### config.mk
export PLATFORM = asap7
export DESIGN_NAME = slap_pipe
export DESIGN_NICKNAME = d
export VERILOG_FILES = /design/src/rtl/slap_pipe.sv
export SDC_FILE = /design/constraint.sdc
export NUM_CORES = 1
export LEC_CHECK = 0
export ABC_CLOCK_PERIOD_IN_PS = 270
export BUFFER_PORTS_ARGS = -buffer_cell BUFx2_ASAP7_75t_R
export CAP_MARGIN = 10
export CORE_UTILIZATION = 50
export CORNER = TC
export CTS_BUF_LIST = BUFx16f_ASAP7_75t_R
export DETAILED_ROUTE_END_ITERATION = 8
export PLACE_DENSITY = 0.73
export SLEW_MARGIN = 30
export SYNTH_ARGS = -nofsm -noshare
export SYNTH_HDL_FRONTEND = slang
export SYNTH_SLANG_ARGS = --single-unit
### constraint.sdc
# times in ps, capacitances in fF
create_clock -name clk -period 270 [get_ports clk]
set_input_delay 54 -clock clk [delete_from_list [all_inputs] [get_ports clk]]
set_output_delay 54 -clock clk [all_outputs]
set_load 1 [all_outputs]
### src/rtl/slap_pipe.sv
// Run-time selectable delay line: WIDTH-bit samples with per-stage valid bits,
// tap select 1..DEPTH, stall, synchronous flush and a registered occupancy count.
module slap_pipe #(
    parameter int              WIDTH   = 8,
    parameter int              DEPTH   = 4,
    parameter logic [WIDTH-1:0] RST_VAL = '0,
    parameter int              SELW    = $clog2(DEPTH + 1)
) (
    input  logic             clk,
    input  logic             rst,
    input  logic             en,
    input  logic             flush,
    input  logic             in_valid,
    input  logic [WIDTH-1:0] in_data,
    input  logic [SELW-1:0]  sel,
    output logic             out_valid,
    output logic [WIDTH-1:0] out_data,
    output logic [SELW-1:0]  count
);

    logic [DEPTH-1:0][WIDTH-1:0] stage_d_q, stage_d_d;
    logic [DEPTH-1:0]            stage_v_q, stage_v_d;
    logic [SELW-1:0]             cnt_q, cnt_d;
    logic [SELW-1:0]             tap;

    always_comb begin
        stage_d_d = stage_d_q;
        stage_v_d = stage_v_q;
        cnt_d     = cnt_q;
        if (flush) begin
            for (int i = 0; i < DEPTH; i++) stage_d_d[i] = RST_VAL;
            stage_v_d = '0;
            cnt_d     = '0;
        end else if (en) begin
            stage_d_d[0] = in_data;
            stage_v_d[0] = in_valid;
            for (int i = 1; i < DEPTH; i++) begin
                stage_d_d[i] = stage_d_q[i-1];
                stage_v_d[i] = stage_v_q[i-1];
            end
            // entry and exit on the same edge cancel, so cnt stays within 0..DEPTH
            cnt_d = cnt_q + SELW'(in_valid) - SELW'(stage_v_q[DEPTH-1]);
        end
    end

    always_ff @(posedge clk or posedge rst) begin
        if (rst) begin
            for (int i = 0; i < DEPTH; i++) stage_d_q[i] <= RST_VAL;
            stage_v_q <= '0;
            cnt_q     <= '0;
        end else begin
            stage_d_q <= stage_d_d;
            stage_v_q <= stage_v_d;
            cnt_q     <= cnt_d;
        end
    end

    // Clamp sel into 1..DEPTH and mux by compare so an illegal sel never indexes out of range.
    always_comb begin
        if (sel == '0)
            tap = '0;
        else if (sel > SELW'(DEPTH))
            tap = SELW'(DEPTH - 1);
        else
            tap = sel - SELW'(1);
        out_valid = 1'b0;
        out_data  = RST_VAL;
        for (int i = 0; i < DEPTH; i++) begin
            if (tap == SELW'(i) && stage_v_q[i]) begin
                out_valid = 1'b1;
                out_data  = stage_d_q[i];
            end
        end
    end

    assign count = cnt_q;

endmodule

==> results.toml, run 1 <==
[pwr]
ir_drop_v = 0.00375
power_density_nw_per_um2 = 10700
p_leak_nw = 27.6

[route]
routed_wl_um = 591
ant_nets = 0
m2_length_um = 239
routedWlPerCell_um = 1.67
vias_per_cell = 6.49
wl_m4_um = 50
drt_iter0_drc = 66
drcViolationCount = 0
vias = 2298
firstDrtPassIters = 2
m3WireLength_um = 284

[cts]
cts_root_buf = "BUFx16f"
htreeDepth = 2
clock_path_buffers = 2
postCtsHoldBufs = 0
path_clk_slew_ps = 12
cts_sinks = 39
cts_tree = "done"
cts_buffers = 5
insertion_delay_ps = 41

[placement]
place_hpwl_um = 403
placement.cell_area_um2 = 36.4
dp_slack_ps = 12.9
gp_congestion = 0.531
port_buffers = 27
place_inst = 341

[critical_path]
path_cells = "NOR2x2 > AND4x1 > OR4x1 > BUFx3"
crit_buf_inv = 1
worstPathMaxFanout = 9
required_ps = 216
worstSetupStartpointType = "flip-flop"
crit_path_max_incr_delay_ps = 65
cpMaxStageDelayCell = "DFFASRHQNx1"
worstRegToRegCells = 7
critical_path.top_delay_family = "simple AND/OR/NAND/NOR gates"
cp.depth = 4
rrSetupSlack_ps = 6
startpoint = "stage_v_q[1]$_DFFE_PP0P_"
cp-end-kind = "output port"
r2r_end = "count[2]$_DFFE_PP0P_"
crit_end = "out_data[3]"
reg2reg_from = "stage_v_q[3]$_DFFE_PP0P_"
crit_type = "flip-flop to output port"
cp.arrival_ps = 220

[logic_synthesis]
synth_seq_cells = 39
synth.distinct_cells = 22
syn_avg_cell_area_um2 = 0.141
ys.flop_type = "DFFASRHQNx1"
synth.most_common_cell = "DFFASRHQNx1"
syn_area_um2 = 31.6
yosysTopAreaCell = "DFFASRHQNx1"
synthCells = 224
synth.top_cell.area_share_pct = 46.8
seq_area_frac_synth_pct = 46.8
yosys_warnings = 1
synth_common_cells = "DFFASRHQNx1, NAND2x1, OA211x2"
synthTopCellsByArea = "DFFASRHQNx1, OA211x2, NAND2x1"
async_flop_share_pct = 100

[outcome]
violations = "setup timing"
status = "complete, but fails checks"

[sta]
worst_pin_slew_ps = 120
post-route-period-util_pct = 102
drv_slew = 0
post-route-min-period_ps = 274
skew_ps = 2.68
setup_viol = 8
worst_slack_ps = -4.12
hold_viol_final = 0
grt_setup_unrepaired = "yes"
hold_ws_ps = 45.1
fin_tns_setup_ps = -20.0
fmax_ghz = 3.65
relSlewSlack_pct = 62.5

[die]
die_w_um = 9.95
io-pin-count = 28
start_util_pct = 51.2
dieArea_um2 = 99.0
design.core.area_um2 = 61.7
rows = 29
fp.dieH_um = 9.95

[final_layout]
antennaDiodeCount = 0
final_cells = 354
drive_gt1_share_pct = 33.8
nFillCells = 352
area_growth_pct = 23.2
final_area_um2 = 38.9
nets = 312

[global_route]
grt_pass1_vias = 2161
grt_pass1_wl_um = 995
grt_start_max_net_pins = 40
grt_usage_pct = 7.76
overflow = 0

[hold_path]
hp-class = "primary input to flip-flop"

[flow_run]
maxCapViolations = 0
## cell usage in the layout, fill, tap and decap left out, types with 8 or more instances in the layout
| cell type | Yosys | final |
|---|---|---|
| INVx1 | 32 | 30 |
| AND5x1 | 8 | 8 |
| BUFx2 | 12 | 18 |
| AND3x1 | 11 | 11 |
| NAND2x1 | 38 | 38 |
| OA211x2 | 37 | 37 |
| NOR2x1 | 9 | 8 |
| DFFASRHQNx1 | 39 | 39 |
| AND4x1 | 9 | 9 |
| TIEHIx1 | 1 | 39 |
| OR4x1 | 8 | 8 |
| BUFx3 | 0 | 24 |
## registers in the layout (all words and copies together) (netlist names)
register and cells:
stage_v_q 4, count 3, stage_d_q 32
## worst min-delay path by stage
stage,depth (start not counted),from,endpoint
after floorplan,1,in_data[0],stage_d_q[0]$_DFFE_PP0P_
after global placement,2,stage_d_q[26]$_DFFE_PP0P_,stage_d_q[26]$_DFFE_PP0P_
after detailed placement,2,stage_d_q[26]$_DFFE_PP0P_,stage_d_q[26]$_DFFE_PP0P_
after CTS,2,in_data[6],stage_d_q[6]$_DFFE_PP0P_
after global routing,2,in_data[0],stage_d_q[0]$_DFFE_PP0P_
final,2,in_data[3],stage_d_q[3]$_DFFE_PP0P_
## metrics by stage
stage	power (mW)	util [%]
after floorplan	0.199	-
after global placement	0.212	59.0
after detailed placement	0.213	59.0
after CTS	0.416	62.6
after global routing	0.429	63.0
final	0.416	63.0
## cells by family (layout without fill, tap and decap cells)
kind of cell / count (synthesis) / after routing / synth area share [%]
AND/OR/NAND/NOR: 86 / 86 / 25.3
buffers and inverters: 52 / 86 / 10.2
AO/OA/AOI/OAI: 42 / 42 / 15.4
flip-flops: 39 / 39 / 46.8
XOR/XNOR: 3 / 3 / 1.52
adder cells (fa/ha/maj): 1 / 1 / 0.646
other: 1 / 39 / 0.138
## what timing repair did
item,CTS,global route
endpoints found under the setup margin,9,10
setup buffers,3,2
pin swaps,9,6
gates resized for setup,12,2
## final cells by class
type	instances	area [µm²]	area share [%]
flip-flops and latches	39	14.8	38.0
tie cells	39	1.71	4.38
well taps	58	1.69	4.35
clock buffers	5	1.60	4.12
multi-input cells	132	13.7	35.1
clock inverters	3	0.175	0.450
inverters	34	1.60	4.12
repair buffers	44	3.67	9.44
## power by group
group	switching (mW)	internal [mW]
clock network	0.0707	0.130
registers	0.00988	0.130
logic	0.0407	0.0347
total	0.121	0.295
## per-layer routing
layer / GRT usage (%) / vias up / part of all wire, %
M7: 0 / - / 0
M6: 0 / 0 / 0
M5: 2.16 / 0 / 2.9
M4: 2.23 / 20 / 8.5
M3: 15.1 / 119 / 48
M2: 18.5 / 1290 / 40
M1: - / 869 / -
(Power assumes the default switching activity.)
==> run 2, diff against run 1 <==
--- a/config.mk
+++ b/config.mk
@@ -13,6 +13,7 @@
 export CTS_BUF_LIST = BUFx16f_ASAP7_75t_R
 export DETAILED_ROUTE_END_ITERATION = 8
 export PLACE_DENSITY = 0.73
+export RECOVER_POWER = 50
 export SLEW_MARGIN = 30
 export SYNTH_ARGS = -nofsm -noshare
 export SYNTH_HDL_FRONTEND = slang
==> results.toml, run 2 (synthesized netlist as in run 1, its figures left out) <==
[global_route]
grt_start_max_net_pins = 40
overflow = 0
grt_pass1_wl_um = 995
grt_pass1_vias = 2161
grt_usage_pct = 7.76

[critical_path]
worstPathMaxFanout = 9
cp-end-kind = "output port"
worstSetupStartpointType = "flip-flop"
startpoint = "stage_v_q[1]$_DFFE_PP0P_"
crit_type = "flip-flop to output port"
required_ps = 216
cp.arrival_ps = 220
reg2reg_from = "stage_v_q[3]$_DFFE_PP0P_"

[pwr]
cellInternalPower_mw = 0.295
power_mw = 0.416
p_leak_nw = 27.6
seq_power_share_pct = 33.6
power_frac_comb_pct = 18.1
switching_power_mw = 0.121
ir_drop_v = 0.00375
switching_share_pct = 29.1
clockPowerShare_pct = 48.3
power_density_nw_per_um2 = 10700

[cts]
postCtsHoldBufs = 0
htreeDepth = 2
cts_root_buf = "BUFx16f"
cts_tree = "done"
clock_path_buffers = 2
insertion_delay_ps = 41
cts_sinks = 39
path_clk_slew_ps = 12
cts_buffers = 5

[placement]
dp_slack_ps = 12.9
gp_congestion = 0.531
place_hpwl_um = 403
port_buffers = 27

[sta]
fmax_ghz = 3.65
drv_slew = 0
relSlewSlack_pct = 46.3
post-route-period-util_pct = 102
fin_tns_setup_ps = -20.0
worst_pin_slew_ps = 172
grt_setup_unrepaired = "yes"
setup_viol = 8
post-route-min-period_ps = 274
hold_viol_final = 0
worst_slack_ps = -4.12
skew_ps = 2.68

[final_layout]
nets = 312
nFillCells = 352
regMostFlops = "stage_d_q"
mostFrequentLayoutCells = "DFFASRHQNx1, TIEHIx1, NAND2x1, OA211x2, INVx1"
fin_util_pct = 63.0
largest_reg_flops = 32
area_growth_pct = 23.1
drive_gt1_share_pct = 33.8
antennaDiodeCount = 0

[die]
io-pin-count = 28
design.core.area_um2 = 61.7
die_w_um = 9.95
rows = 29
start_util_pct = 51.2
fp.dieH_um = 9.95
dieArea_um2 = 99.0

[route]
drcViolationCount = 0
firstDrtPassIters = 2
ant_nets = 0
vias_per_cell = 6.49
routedWlPerCell_um = 1.67
routed_wl_um = 591
drt_iter0_drc = 66
vias = 2298

[hold_path]
hp-class = "primary input to flip-flop"
hold_start = "in_data[3]"

[outcome]
violations = "setup timing"
status = "complete, but fails checks"

[flow_run]
maxCapViolations = 0
==> run 2: metal layers <==
| metal | up-vias | wire (µm) | GRT usage [%] |
|---|---|---|---|
| M1 | 869 | - | - |
| M6 | 0 | 0 | 0 |
| M7 | - | 0 | 0 |
| M4 | 20 | 50 | 2.23 |
| M3 | 119 | 284 | 15.1 |
| M2 | 1290 | 239 | 18.5 |
| M5 | 0 | 17 | 2.16 |
==> run 2: worst paths after layout <==
path	end	slack (ps)	cells past startpoint
max	out_data[3]	-4	4
min	stage_d_q[3]$_DFFE_PP0P_	45	2
max reg2reg	count[2]$_DFFE_PP0P_	6	7
min reg2reg	stage_d_q[26]$_DFFE_PP0P_	81	2
max in group asynchronous	stage_d_q[19]$_DFFE_PP0P_	165	3
min in group asynchronous	stage_d_q[2]$_DFFE_PP0P_	68	3
==> run 2: metrics by stage <==
step / std cells / instance area, µm² / hold WS [ps]
6_report: 354 / 38.9 / 45.1
5_1_grt: 354 / 38.9 / 44.6
4_1_cts: 352 / 38.7 / 45.1
3_5_place_dp: 341 / 36.4 / 80.1
3_3_place_gp: 341 / 36.4 / 80.2
2_1_floorplan: 262 / 33.3 / 72.9
==> run 2: critical path, stage by stage, from the launching register on <==
cell	delay (ps)
DFFASRHQNx1	65
NOR2x2	29
AND4x1	26
OR4x1	38
BUFx3	20
==> run 2: timing repair <==
| action | 4_1_cts | 5_1_grt |
|---|---|---|
| setup buffers | 3 | 2 |
| setup endpoints to repair | 9 | 10 |
| gates resized for setup | 12 | 2 |
| pin swaps | 9 | 6 |
==> run 2: power by group through the flow <==
stage | clock [mW] | sequential (mW) | combinational, mW
after floorplan | 0 | 0.141 | 0.0585
after global placement | 0 | 0.142 | 0.0703
after CTS | 0.202 | 0.140 | 0.0739
final | 0.201 | 0.140 | 0.0753
after detailed placement | 0 | 0.142 | 0.0709
after global routing | 0.208 | 0.140 | 0.0797
==> run 2: layout make-up <==
class                   count  area, µm²  share of cell area [%]
flip-flops and latches     39       14.8                    38.0
well taps                  58       1.69                    4.35
tie cells                  39       1.71                    4.39
inverters                  34       1.60                    4.12
clock buffers               5       1.60                    4.12
multi-input cells         132       13.7                    35.2
clock inverters             3      0.175                   0.450
repair buffers             44       3.66                    9.41
==> run 3, diff against run 2 <==
--- a/config.mk
+++ b/config.mk
@@ -14,6 +14,7 @@
 export DETAILED_ROUTE_END_ITERATION = 8
 export PLACE_DENSITY = 0.73
 export RECOVER_POWER = 50
+export SETUP_SLACK_MARGIN = 40.0
 export SLEW_MARGIN = 30
 export SYNTH_ARGS = -nofsm -noshare
 export SYNTH_HDL_FRONTEND = slang
==> results.toml, run 3 (synthesized netlist as in run 1, its figures left out) <==
[critical_path]
cp-end-kind = "output port"
cp.depth = 4
required_ps = 216
worstSetupStartpointType = "flip-flop"
worstPathMaxFanout = 4
critical_path.top_delay_family = "simple AND/OR/NAND/NOR gates"
crit_path_max_incr_delay_ps = 78
cpMaxStageDelayCell = "DFFASRHQNx1"
crit_end = "out_data[2]"
crit_type = "flip-flop to output port"
r2r_end = "count[2]$_DFFE_PP0P_"
rrSetupSlack_ps = 7
worstRegToRegCells = 7
path_cells = "NOR2x1 > AND4x1 > OR4x1 > BUFx3"
crit_buf_inv = 1
reg2reg_from = "stage_v_q[3]$_DFFE_PP0P_"
startpoint = "stage_v_q[1]$_DFFE_PP0P_"
cp.arrival_ps = 228

[final_layout]
antennaDiodeCount = 0
final_cells = 352
nets = 310
largest_reg_flops = 32
regMostFlops = "stage_d_q"
final_area_um2 = 38.8
mostFrequentLayoutCells = "DFFASRHQNx1, TIEHIx1, NAND2x1, OA211x2, INVx1"
nFillCells = 344
seq_area_um2 = 14.8
area_growth_pct = 22.8
drive_gt1_share_pct = 32.7
multi_input_area_um2 = 13.8

[placement]
place_hpwl_um = 410
port_buffers = 27
place_inst = 339
gp_congestion = 0.545
placement.cell_area_um2 = 36.3
dp_slack_ps = 10.6

[die]
dieArea_um2 = 99.0
design.core.area_um2 = 61.7
rows = 29
start_util_pct = 51.2
fp.dieH_um = 9.95
io-pin-count = 28
die_w_um = 9.95

[outcome]
status = "complete, but fails checks"
violations = "setup timing"

[global_route]
m2_usage_pct = 19.5
grt_usage_pct = 7.89
grt_pass1_vias = 2098
grt-busiest-layer = "M2"
grt_pass1_wl_um = 999
gr-usage-m4_pct = 2.56
grt_start_max_net_pins = 40
grt_use_m3_pct = 14.7
overflow = 0

[cts]
cts_buffers = 5
cts_sinks = 39
clock_path_buffers = 2
cts_tree = "done"
htreeDepth = 2
insertion_delay_ps = 41
cts_root_buf = "BUFx16f"
path_clk_slew_ps = 11

[route]
drcViolationCount = 0
routedWlPerCell_um = 1.73
routed_wl_um = 610
vias = 2274
drt_iter0_drc = 87
ant_nets = 0
vias_per_cell = 6.46
firstDrtPassIters = 4

[sta]
hold_viol_final = 0
relSlewSlack_pct = 45.7
skew_ps = 2.17
grt_setup_unrepaired = "yes"
fin_tns_setup_ps = -79.9
worst_pin_slew_ps = 174
drv_slew = 0
worst_slack_ps = -12.4
setup_viol = 9
fmax_ghz = 3.54
post-route-min-period_ps = 282
post-route-period-util_pct = 105

[pwr]
ir_drop_v = 0.00419
p_leak_nw = 27.4
power_density_nw_per_um2 = 10700
power_mw = 0.414

[hold_path]
hp-class = "primary input to flip-flop"

[flow_run]
maxCapViolations = 0
==> run 3: cell count changes in the layout (fill, tap and decap cells not counted), sizes merged <==
cell,change
BUF,-3
NOR2,+1
==> run 3: cell type report <==
type / instances / share of cell area (%)
Sequential cell: 39 / 38.1
Multi-Input combinational cell: 133 / 35.5
Timing Repair Buffer: 41 / 8.98
Tie cell: 39 / 4.40
Tap cell: 58 / 4.36
Clock buffer: 5 / 4.13
Inverter: 34 / 4.13
Clock inverter: 3 / 0.413
==> run 3: timing repair <==
| item | CTS | global route |
|---|---|---|
| gates resized for setup | 10 | 1 |
| gates cloned | 0 | 1 |
| setup buffers | 3 | 1 |
| endpoints found under the setup margin | 11 | 11 |
| hold buffers | 0 | 0 |
| pin swaps | 3 | 19 |
==> run 3: worst min path at each step <==
stage	start	to	slack (ps)	cells past startpoint
2_1_floorplan	in_data[0]	stage_d_q[0]$_DFFE_PP0P_	73	1
3_3_place_gp	stage_d_q[26]$_DFFE_PP0P_	stage_d_q[26]$_DFFE_PP0P_	81	2
3_5_place_dp	stage_d_q[24]$_DFFE_PP0P_	stage_d_q[24]$_DFFE_PP0P_	81	2
4_1_cts	in_data[4]	stage_d_q[4]$_DFFE_PP0P_	46	2
5_1_grt	in_data[3]	stage_d_q[3]$_DFFE_PP0P_	45	2
6_report	in_data[4]	stage_d_q[4]$_DFFE_PP0P_	45	2
==> run 3: routing by layer <==
| layer | wire length, µm | vias up |
|---|---|---|
| M6 | 0 | 0 |
| M2 | 246 | 1242 |
| M7 | 0 | - |
| M4 | 56 | 18 |
| M1 | - | 866 |
| M3 | 288 | 148 |
| M5 | 18 | 0 |
==> run 3: power breakdown <==
| group | internal (mW) | total [mW] | switching [mW] |
|---|---|---|---|
| sequential | 0.130 | 0.140 | 0.0102 |
| clock | 0.130 | 0.199 | 0.0686 |
| combinational | 0.0340 | 0.0750 | 0.0410 |
| total | 0.294 | 0.414 | 0.120 |
==> run 3: through the flow <==
stage	hold WS, ps	utilization [%]
floorplan	72.9	-
global placement	81.1	58.9
detailed placement	80.8	58.9
CTS	45.7	62.6
global route	44.9	62.8
finish	45.3	62.8
